### config.mk
export PLATFORM = ihp-sg13g2
export DESIGN_NAME = clock_gate_controller_flat
export DESIGN_NICKNAME = d
export VERILOG_FILES = /design/src/rtl/clock_gate_controller_if.sv /design/src/rtl/clock_gate_controller.sv /design/src/flat_wrapper.sv
export SDC_FILE = /design/constraint.sdc
export NUM_CORES = 1
export LEC_CHECK = 0
export BUFFER_PORTS_ARGS = -buffer_cell sg13g2_buf_2
export CAP_MARGIN = 20
export CORE_ASPECT_RATIO = 1.1
export CORE_UTILIZATION = 42
export DETAILED_ROUTE_END_ITERATION = 10
export SLEW_MARGIN = 20
export SYNTH_ARGS = -nofsm -noshare
export SYNTH_HDL_FRONTEND = slang
export SYNTH_SLANG_ARGS = --single-unit
### constraint.sdc
create_clock -name clock -period 2.35 [get_ports clock]
set_clock_uncertainty 0.05 [all_clocks]
set_input_delay 0.1175 -clock clock [delete_from_list [all_inputs] [get_ports clock]]
set_output_delay 0.1175 -clock clock [all_outputs]
set_load 0.01 [all_outputs]
### src/rtl/clock_gate_controller_if.sv
// rtl/clock_gate_controller_if.sv - stop/resume handshake bundle between host/core sources and the clock gate controller
//   stop_req     : NUM_SRC level stop requests, held by each source until serviced
//   host_stop    : level stop request from the host
//   resume_valid : host resume request
//   resume_ready : controller can accept a resume this cycle
//   master drives requests; slave (controller) returns resume_ready
interface clock_gate_controller_if #(
  parameter int NUM_SRC = 4
);
  logic [NUM_SRC-1:0] stop_req;
  logic               host_stop;
  logic               resume_valid;
  logic               resume_ready;

  modport master (
    output stop_req,
    output host_stop,
    output resume_valid,
    input  resume_ready
  );

  modport slave (
    input  stop_req,
    input  host_stop,
    input  resume_valid,
    output resume_ready
  );
endinterface

### src/rtl/clock_gate_controller.sv
// rtl/clock_gate_controller.sv - registered glitch-free active-low clock enable with drain/resume sequencing
//   clock         : base (ungated) clock
//   reset         : asynchronous active-low reset
//   ctl           : stop/resume handshake (slave side)
//   clock_ce_n    : clock buffer CE, 0 = run, 1 = gate, straight from a flop
//   gated         : 1 while in GATED
//   cause         : latched stop causes, bit NUM_SRC = host
//   gated_cycles  : saturating count of cycles with clock_ce_n = 1
//   stop_count    : saturating count of accepted stop events
//   counter_clear : synchronous clear of both counters
module clock_gate_controller #(
  parameter int NUM_SRC       = 4,
  parameter int DRAIN_CYCLES  = 4,
  parameter int RESUME_CYCLES = 8,
  parameter int CNT_W         = 32
) (
  input  logic                  clock,
  input  logic                  reset,
  clock_gate_controller_if.slave ctl,
  output logic                  clock_ce_n,
  output logic                  gated,
  output logic [NUM_SRC:0]      cause,
  output logic [CNT_W-1:0]      gated_cycles,
  output logic [15:0]           stop_count,
  input  logic                  counter_clear
);

  localparam int TMAX = (DRAIN_CYCLES > RESUME_CYCLES) ? DRAIN_CYCLES : RESUME_CYCLES;
  localparam int TW   = $clog2(TMAX + 1);

  typedef enum logic [1:0] {
    RESUMING = 2'd0,
    RUNNING  = 2'd1,
    DRAINING = 2'd2,
    GATED    = 2'd3
  } state_t;

  state_t          state;
  logic [TW-1:0]   timer;
  logic [NUM_SRC:0] req;
  logic            any_stop;
  logic            blocked;
  logic            resume_ok;

  assign req      = {ctl.host_stop, ctl.stop_req};
  assign any_stop = |req;

  // Resume waits until every source that caused the stop has let go;
  // the host bit only blocks when the host itself is a recorded cause.
  assign blocked   = (|(cause[NUM_SRC-1:0] & ctl.stop_req)) | (cause[NUM_SRC] & ctl.host_stop);
  assign resume_ok = (state == GATED) && !blocked;
  assign ctl.resume_ready = resume_ok;

  always_ff @(posedge clock or negedge reset) begin
    if (!reset) begin
      state        <= RESUMING;
      timer        <= TW'(RESUME_CYCLES - 1);
      clock_ce_n   <= 1'b1;
      gated        <= 1'b0;
      cause        <= '0;
      gated_cycles <= '0;
      stop_count   <= '0;
    end else begin
      // Counts the registered CE, so the cycle CE falls is still counted.
      if (counter_clear) begin
        gated_cycles <= '0;
      end else if (clock_ce_n && (gated_cycles != '1)) begin
        gated_cycles <= gated_cycles + 1'b1;
      end

      if (counter_clear) begin
        stop_count <= '0;
      end else if ((state == RUNNING) && any_stop && (stop_count != 16'hFFFF)) begin
        stop_count <= stop_count + 1'b1;
      end

      case (state)
        RESUMING: begin
          if (timer == '0) begin
            state      <= RUNNING;
            clock_ce_n <= 1'b0;
          end else begin
            timer <= timer - 1'b1;
          end
        end

        RUNNING: begin
          if (any_stop) begin
            cause <= req;
            timer <= TW'(DRAIN_CYCLES - 1);
            state <= DRAINING;
          end
        end

        DRAINING: begin
          // Once accepted, a stop always completes even if requests drop.
          cause <= cause | req;
          if (timer == '0) begin
            state      <= GATED;
            clock_ce_n <= 1'b1;
            gated      <= 1'b1;
          end else begin
            timer <= timer - 1'b1;
          end
        end

        GATED: begin
          if (ctl.resume_valid && resume_ok) begin
            cause <= '0;
            timer <= TW'(RESUME_CYCLES - 1);
            gated <= 1'b0;
            state <= RESUMING;
          end else begin
            cause <= cause | req;
          end
        end

        default: begin
          state      <= RESUMING;
          timer      <= TW'(RESUME_CYCLES - 1);
          clock_ce_n <= 1'b1;
          gated      <= 1'b0;
          cause      <= '0;
        end
      endcase
    end
  end

endmodule

### src/flat_wrapper.sv
// flat-port wrapper written by rule: the top's interface ports become plain ports
module clock_gate_controller_flat 
#(
  parameter int NUM_SRC       = 4,
  parameter int DRAIN_CYCLES  = 4,
  parameter int RESUME_CYCLES = 8,
  parameter int CNT_W         = 32
)
  (clock, reset, clock_ce_n, gated, cause, gated_cycles, stop_count, counter_clear, ctl_stop_req, ctl_host_stop, ctl_resume_valid, ctl_resume_ready);
  clock_gate_controller_if #(.NUM_SRC(NUM_SRC)) ctl_i ();
  input  logic clock;
  input  logic reset;
  output logic clock_ce_n;
  output logic gated;
  output logic [NUM_SRC:0] cause;
  output logic [CNT_W-1:0] gated_cycles;
  output logic [15:0] stop_count;
  input  logic counter_clear;
  input wire logic [$bits(ctl_i.stop_req)-1:0] ctl_stop_req;
  input wire logic [$bits(ctl_i.host_stop)-1:0] ctl_host_stop;
  input wire logic [$bits(ctl_i.resume_valid)-1:0] ctl_resume_valid;
  output wire logic [$bits(ctl_i.resume_ready)-1:0] ctl_resume_ready;
  assign ctl_i.stop_req = ctl_stop_req;
  assign ctl_i.host_stop = ctl_host_stop;
  assign ctl_i.resume_valid = ctl_resume_valid;
  assign ctl_resume_ready = ctl_i.resume_ready;
  clock_gate_controller #(.NUM_SRC(NUM_SRC), .DRAIN_CYCLES(DRAIN_CYCLES), .RESUME_CYCLES(RESUME_CYCLES), .CNT_W(CNT_W)) u_core (.clock(clock), .reset(reset), .ctl(ctl_i), .clock_ce_n(clock_ce_n), .gated(gated), .cause(cause), .gated_cycles(gated_cycles), .stop_count(stop_count), .counter_clear(counter_clear));
endmodule
==> results of run 1 <==
==> cell usage after synthesis <==
master    instances
a21oi_1          23
a21oi_2           9
a221oi_1          6
a22oi_1           5
and2_1           14
and3_1            6
and4_1            8
and4_2            1
buf_1            13
buf_8             2
dfrbpq_1         61
inv_1            21
mux2_1           13
nand2_1          19
nand3_1          14
nand3b_1          2
nand4_1          12
nor2_1           36
nor2b_1          13
nor2b_2           1
nor3_1           13
nor3_2            5
nor4_1            9
nor4_2            1
o21ai_1          27
or2_1             7
or3_1            17
or4_1             2
xnor2_1           6
xor2_1            1
==> kinds of logic after synthesis <==
group,Yosys count
and+or+nand+nor,180
muxes,13
buffers and inverters,36
AOI/OAI and AO/OA,70
DFF,61
xor gates and xnor gates,7
==> report_power, final <==
part | switching (uW) | total (uW) | internal, uW
sequential | 71.1 | 1610 | 1530
clock | 291 | 807 | 516
combinational | 188 | 327 | 139
total | 550 | 2740 | 2190
==> per-layer routing <==
layer,wire (um),global-route usage
Metal4,220,0
Metal3,4940,0.104
Metal2,6130,0.172
Metal5,0,0
==> path summary, 6_finish.rpt <==
kind | from | depth (start not counted) | end
max in group asynchronous | reset | 4 | u_core.gated_cycles[13]
hold / removal | ctl_stop_req[2] | 4 | u_core.state[0]
setup reg to reg | u_core.gated_cycles[16] | 7 | u_core.gated_cycles[1]
hold reg to reg | u_core.timer[3] | 2 | u_core.timer[3]
setup / recovery | u_core.gated_cycles[16] | 7 | u_core.gated_cycles[1]
min in group asynchronous | reset | 2 | u_core.stop_count[15]
==> per-stage QoR <==
step / std cells / cell area [um2] / total power [uW] / setup WS (ns) / hold slack, ns
2_1_floorplan: 367 / 6080 / 1800 / 0.928 / 0.149
3_3_place_gp: 442 / 6710 / 1930 / 0.682 / 0.226
3_5_place_dp: 442 / 6710 / 1940 / 0.608 / 0.230
4_1_cts: 469 / 7230 / 2770 / 0.587 / 0.0662
5_1_grt: 469 / 7230 / 2860 / 0.494 / 0.0806
6_report: 469 / 7230 / 2740 / 0.607 / 0.0724
==> critical path, delay by kind of cell (launching register included) <==
family / cells / cell delay (ns)
simple gates: 4 / 0.90
buf+inv: 2 / 0.40
flops: 1 / 0.24
compound gates: 1 / 0.05
==> layout make-up <==
cell class,instances,area share
flip-flops and latches,61,0.413
clock inverters,3,0.00226
multi-input cells,270,0.393
clock buffers,17,0.0542
inverters,21,0.0158
repair buffers,97,0.122
==> timing repair <==
item	in CTS	in global routing
hold buffers	7	0
setup buffers	0	0
endpoints found under the setup margin	0	0
endpoints found under the hold margin	7	0
==> registers in the layout, indices dropped and copies added (netlist names) <==
signal,cells
u_core.state,2
u_core.gated_cycles,32
u_core.gated,1
u_core.clock_ce_n,1
u_core.timer,4
u_core.cause,5
u_core.stop_count,16
==> results.yml, run 1 <==
synth:
  synth_seq_area_share: 0.491
  synth_top_area_cell: "dfrbpq_1"
  syn_avg_cell_area_um2: 16.6
  synth_fp_nets: 376
  synth-compound-area-share: 0.119
  synthTopCellsByArea: "dfrbpq_1 (49%), nor2_1 (4.3%), o21ai_1 (4.0%), mux2_1 (3.9%), or3_1 (3.5%)"
  synth_warnings: 1
  synth_xor_xnor_area_share: 0.0167
  synth_comb_area_leader: "simple AND/OR/NAND/NOR gates"
  syn_inst: 367
  synth_top_area_share: 0.491
  syn_area_mm2: 0.00608
  synth_mux_area_frac: 0.0388
  synth-simple-area-share: 0.292
  ys_ff_latch: 61
  yosysUniqueCellTypes: 30
clock_tree:
  cts_htree_levels: 4
  ctsResizeCount: 0
  cts_buffers: 17
  clk_latency_ns: 0.33
  clock_path_buffers: 2
  cts.reportedPaths.clkPinSlew_ns: 0.03
  clock-sinks: 61
  cts_tree: "built"
  cts-root-buf: "buf_4"
timing:
  max_freq_ghz: 0.574
  tightestPinTransition_ns: 0.448
  tns_ns: 0
  hold_violations: 0
  fanout_violations: 1
  finalCritPeriodShare: 0.742
  setup_viol: 0
  slew-limit-headroom: 0.821
  grt_setup_unrepaired: "no"
  finalMaxSlewViolations: 0
  min_period_ns: 1.74
cells_and_area:
  fillCellCount: 833
  layout.nets: 477
  multi_input_area_mm2: 0.00284
  layout_common_cells: "buf_2 (64), dfrbpq_1 (61), nor2_1 (36)"
  register_area_mm2: 0.00299
  syn_to_final_growth_pct: 18.9
  final_common_cell: "buf_2"
  diodes: 0
  drive_above_1_share: 0.209
  final_util: 0.508
routing:
  viasPerCell: 6.21
  routed_wl_mm: 11.3
  drt-initial-drc-count: 194
  ant_nets: 0
  drc: 0
  via_count: 2914
  firstDrtPassIters: 4
  routedWlPerCell_um: 24.1
setup_path:
  crit_path_top_delay_cell: "nor4_2"
  worst_ep_arrival_time_ns: 1.91
  crit_type: "reg -> reg"
  cp_data_required_time_ns: 2.51
  critical-path-max-stage-delay_ns: 0.31
  start_kind: "register"
  critPathMaxFanout: 8
  end_kind: "register"
  regToRegSetupSlack_ns: 0.61
  path_cells: "and4_2 > nand4_1 > nor4_2 > buf_1 > buf_1 > or3_1 > a21oi_2"
  path_common_cell: "buf_1"
floorplanning:
  n_tap_cell: 0
  die_w_um: 150
  start_util: 0.427
  fp-row-count: 33
  core_mm2: 0.0143
  num_io_pins: 65
  dieArea_mm2: 0.0241
  die_h_um: 161
global_route:
  grt_pass1_wl_mm: 18.7
  grt_usage: 0.0672
  grt_max_degree: 17
  grt_pass1_vias: 2991
  grt-ovfl-total: 0
  antenna_found_initial: 0
placement:
  io_buffers: 64
  hpwlAfterDp_mm: 8.46
  gp_congestion: 0.498
job:
  cap_violations: 0
pwr:
  p_per_area_mw_per_mm2: 379
  cellLeakagePower_uw: 0.474
  ir_drop_uv: 5250
outcome:
  violations: "max-fanout violations"
  outcome: "complete, but fails checks"
min_path:
  min_path_type: "in -> reg"
(Power assumes the default switching activity.)
==> run 2: changes to the inputs <==
Settings changed: PLACE_DENSITY from default to 0.66.
Clock period 2.35 ns to 1.55 ns, I/O delays scaled along.
==> results.yml, run 2 (synthesis gave the netlist of run 1 again) <==
pwr:
  power_frac_seq: 0.577
  p_per_area_mw_per_mm2: 555
  internal_power_uw: 3340
  clkPwrFrac: 0.294
  p_sw_frac: 0.205
  comb_power_share: 0.129
  ir_drop_uv: 5020
  power_uw: 4190
  power_switching_uw: 858
  cellLeakagePower_uw: 0.456
timing:
  fanout_violations: 1
  grt_setup_unrepaired: "yes"
  finalMaxSlewViolations: 0
  setup_viol: 0
  hold_violations: 0
  slew-limit-headroom: 0.799
  tightestPinTransition_ns: 0.505
  hold_slack_ns: 0.0423
  max_freq_ghz: 0.700
  finalCritPeriodShare: 0.922
  min_period_ns: 1.43
routing:
  firstDrtPassIters: 4
  drc: 0
  viasPerCell: 6.03
  via_count: 3031
  drt-initial-drc-count: 190
  routed_wl_mm: 11.8
  routedWlPerCell_um: 23.4
  ant_nets: 0
setup_path:
  regToRegSetupSlack_ns: 0.12
  cp_data_required_time_ns: 1.72
  crit_type: "reg -> reg"
  path_delay_family: "simple AND/OR/NAND/NOR gates"
  worst_ep_arrival_time_ns: 1.60
  reg2reg_depth: 6
  rr_startpoint: "u_core.gated_cycles[3]"
  end_kind: "register"
  path_cells: "nand4_1 > nor3_2 > nand3_1 > buf_1 > nor4_1 > mux2_1"
  timing.rr.end: "u_core.gated_cycles[19]"
  crit_path_top_delay_cell: "dfrbpq_1"
  path_buf_inv: 1
  critical-path-max-stage-delay_ns: 0.24
  start_kind: "register"
  critPathMaxFanout: 8
placement:
  io_buffers: 64
  hpwlAfterDp_mm: 8.85
  gp_congestion: 0.503
clock_tree:
  clock_path_buffers: 2
  cts.reportedPaths.clkPinSlew_ns: 0.03
  clk_latency_ns: 0.34
  cts_tree: "built"
  cts-root-buf: "buf_4"
  cts_buffers: 17
  clock-sinks: 61
  cts_htree_levels: 4
cells_and_area:
  layout_common_cells: "buf_2 (70), dfrbpq_1 (61), buf_1 (49)"
  multi_input_area_mm2: 0.00285
  top_register: "u_core.gated_cycles"
  register_area_mm2: 0.00299
  layout.nets: 511
  final_common_cell: "buf_2"
  drive_above_1_share: 0.217
  syn_to_final_growth_pct: 24.2
  fillCellCount: 832
  top_regs: "u_core.gated_cycles: 32 flops, u_core.stop_count: 16 flops, u_core.cause: 5 flops"
  largest_reg_flops: 32
  diodes: 0
global_route:
  grt-ovfl-total: 0
  grt_max_degree: 17
  grt_usage: 0.0697
  antenna_found_initial: 0
  grt_pass1_vias: 3116
  grt_pass1_wl_mm: 19.4
floorplanning:
  core_mm2: 0.0143
  die_w_um: 150
  die_h_um: 161
  num_io_pins: 65
  fp-row-count: 33
  n_tap_cell: 0
  dieArea_mm2: 0.0241
  start_util: 0.427
min_path:
  min_path_cells: 4
  min_path_type: "in -> reg"
  min_to: "u_core.state[0]"
  hold_start: "ctl_stop_req[2]"
outcome:
  violations: "max-fanout violations"
  outcome: "complete, but fails checks"
job:
  cap_violations: 0
==> run 2: cell count changes in the layout (fill, tap and decap cells not counted) <==
cell,before,now
buf_1,26,49
buf_2,64,70
buf_4,1,3
buf_8,16,18
dlygate4sd3_1,7,8
nor4_1,9,8
nor4_2,1,2
==> run 2: worst max-delay path by stage <==
stage / startpoint / endpoint / slack, ns / cells after the start
2_1_floorplan: u_core.gated_cycles[16] / u_core.gated_cycles[8] / 0.13 / 6
3_3_place_gp: u_core.gated_cycles[19] / u_core.gated_cycles[1] / 0.1 / 7
3_5_place_dp: u_core.gated_cycles[3] / u_core.gated_cycles[30] / 0.08 / 6
4_1_cts: u_core.gated_cycles[19] / u_core.gated_cycles[0] / 0.07 / 7
5_1_grt: u_core.gated_cycles[3] / u_core.gated_cycles[19] / -0.0004 / 6
6_report: u_core.gated_cycles[3] / u_core.gated_cycles[19] / 0.12 / 6
==> run 2: stage by stage <==
step,TNS [ns],worst slack [ns],std cells,util,area [um2]
floorplan,0,0.128,367,-,6080
global placement,0,0.0975,468,0.487,6940
detailed placement,0,0.0841,468,0.487,6940
CTS,0,0.0700,496,0.525,7480
global route,-0.000419,-0.000419,503,0.530,7560
finish,0,0.122,503,0.530,7560
==> run 2: layer usage <==
layer / GRT usage / wire [um] / up-vias
Metal1: - / - / 1643
Metal2: 0.178 / 6540 / 1353
Metal3: 0.107 / 5110 / 35
Metal4: 0 / 139 / 0
Metal5: 0 / 0 / -
==> run 2: area by class of cell <==
class,count,share of cell area
clock buffers,17,0.0518
repair buffers,131,0.158
multi-input cells,270,0.377
flip-flops and latches,61,0.395
inverters,21,0.0151
clock inverters,3,0.00216
==> run 2: power by group through the flow <==
stage | sequential [uW] | clock [uW] | combinational [uW]
after floorplan | 2440 | 0 | 289
after global placement | 2440 | 0 | 491
after detailed placement | 2440 | 0 | 507
after CTS | 2420 | 1260 | 529
after global routing | 2440 | 1340 | 604
final | 2420 | 1230 | 542
==> run 2: timing repair <==
item / 4_1_cts / 5_1_grt
gates resized for setup: 0 / 1
endpoints found under the hold margin: 10 / 0
setup buffers: 0 / 7
hold buffers: 8 / 0
endpoints found under the setup margin: 0 / 21
==> run 2: worst register-to-register path: stages (launching register included) <==
cell	delay (ns)
dfrbpq_1	0.24
nand4_1	0.21
nor3_2	0.17
nand3_1	0.12
buf_1	0.15
nor4_1	0.19
mux2_1	0.19
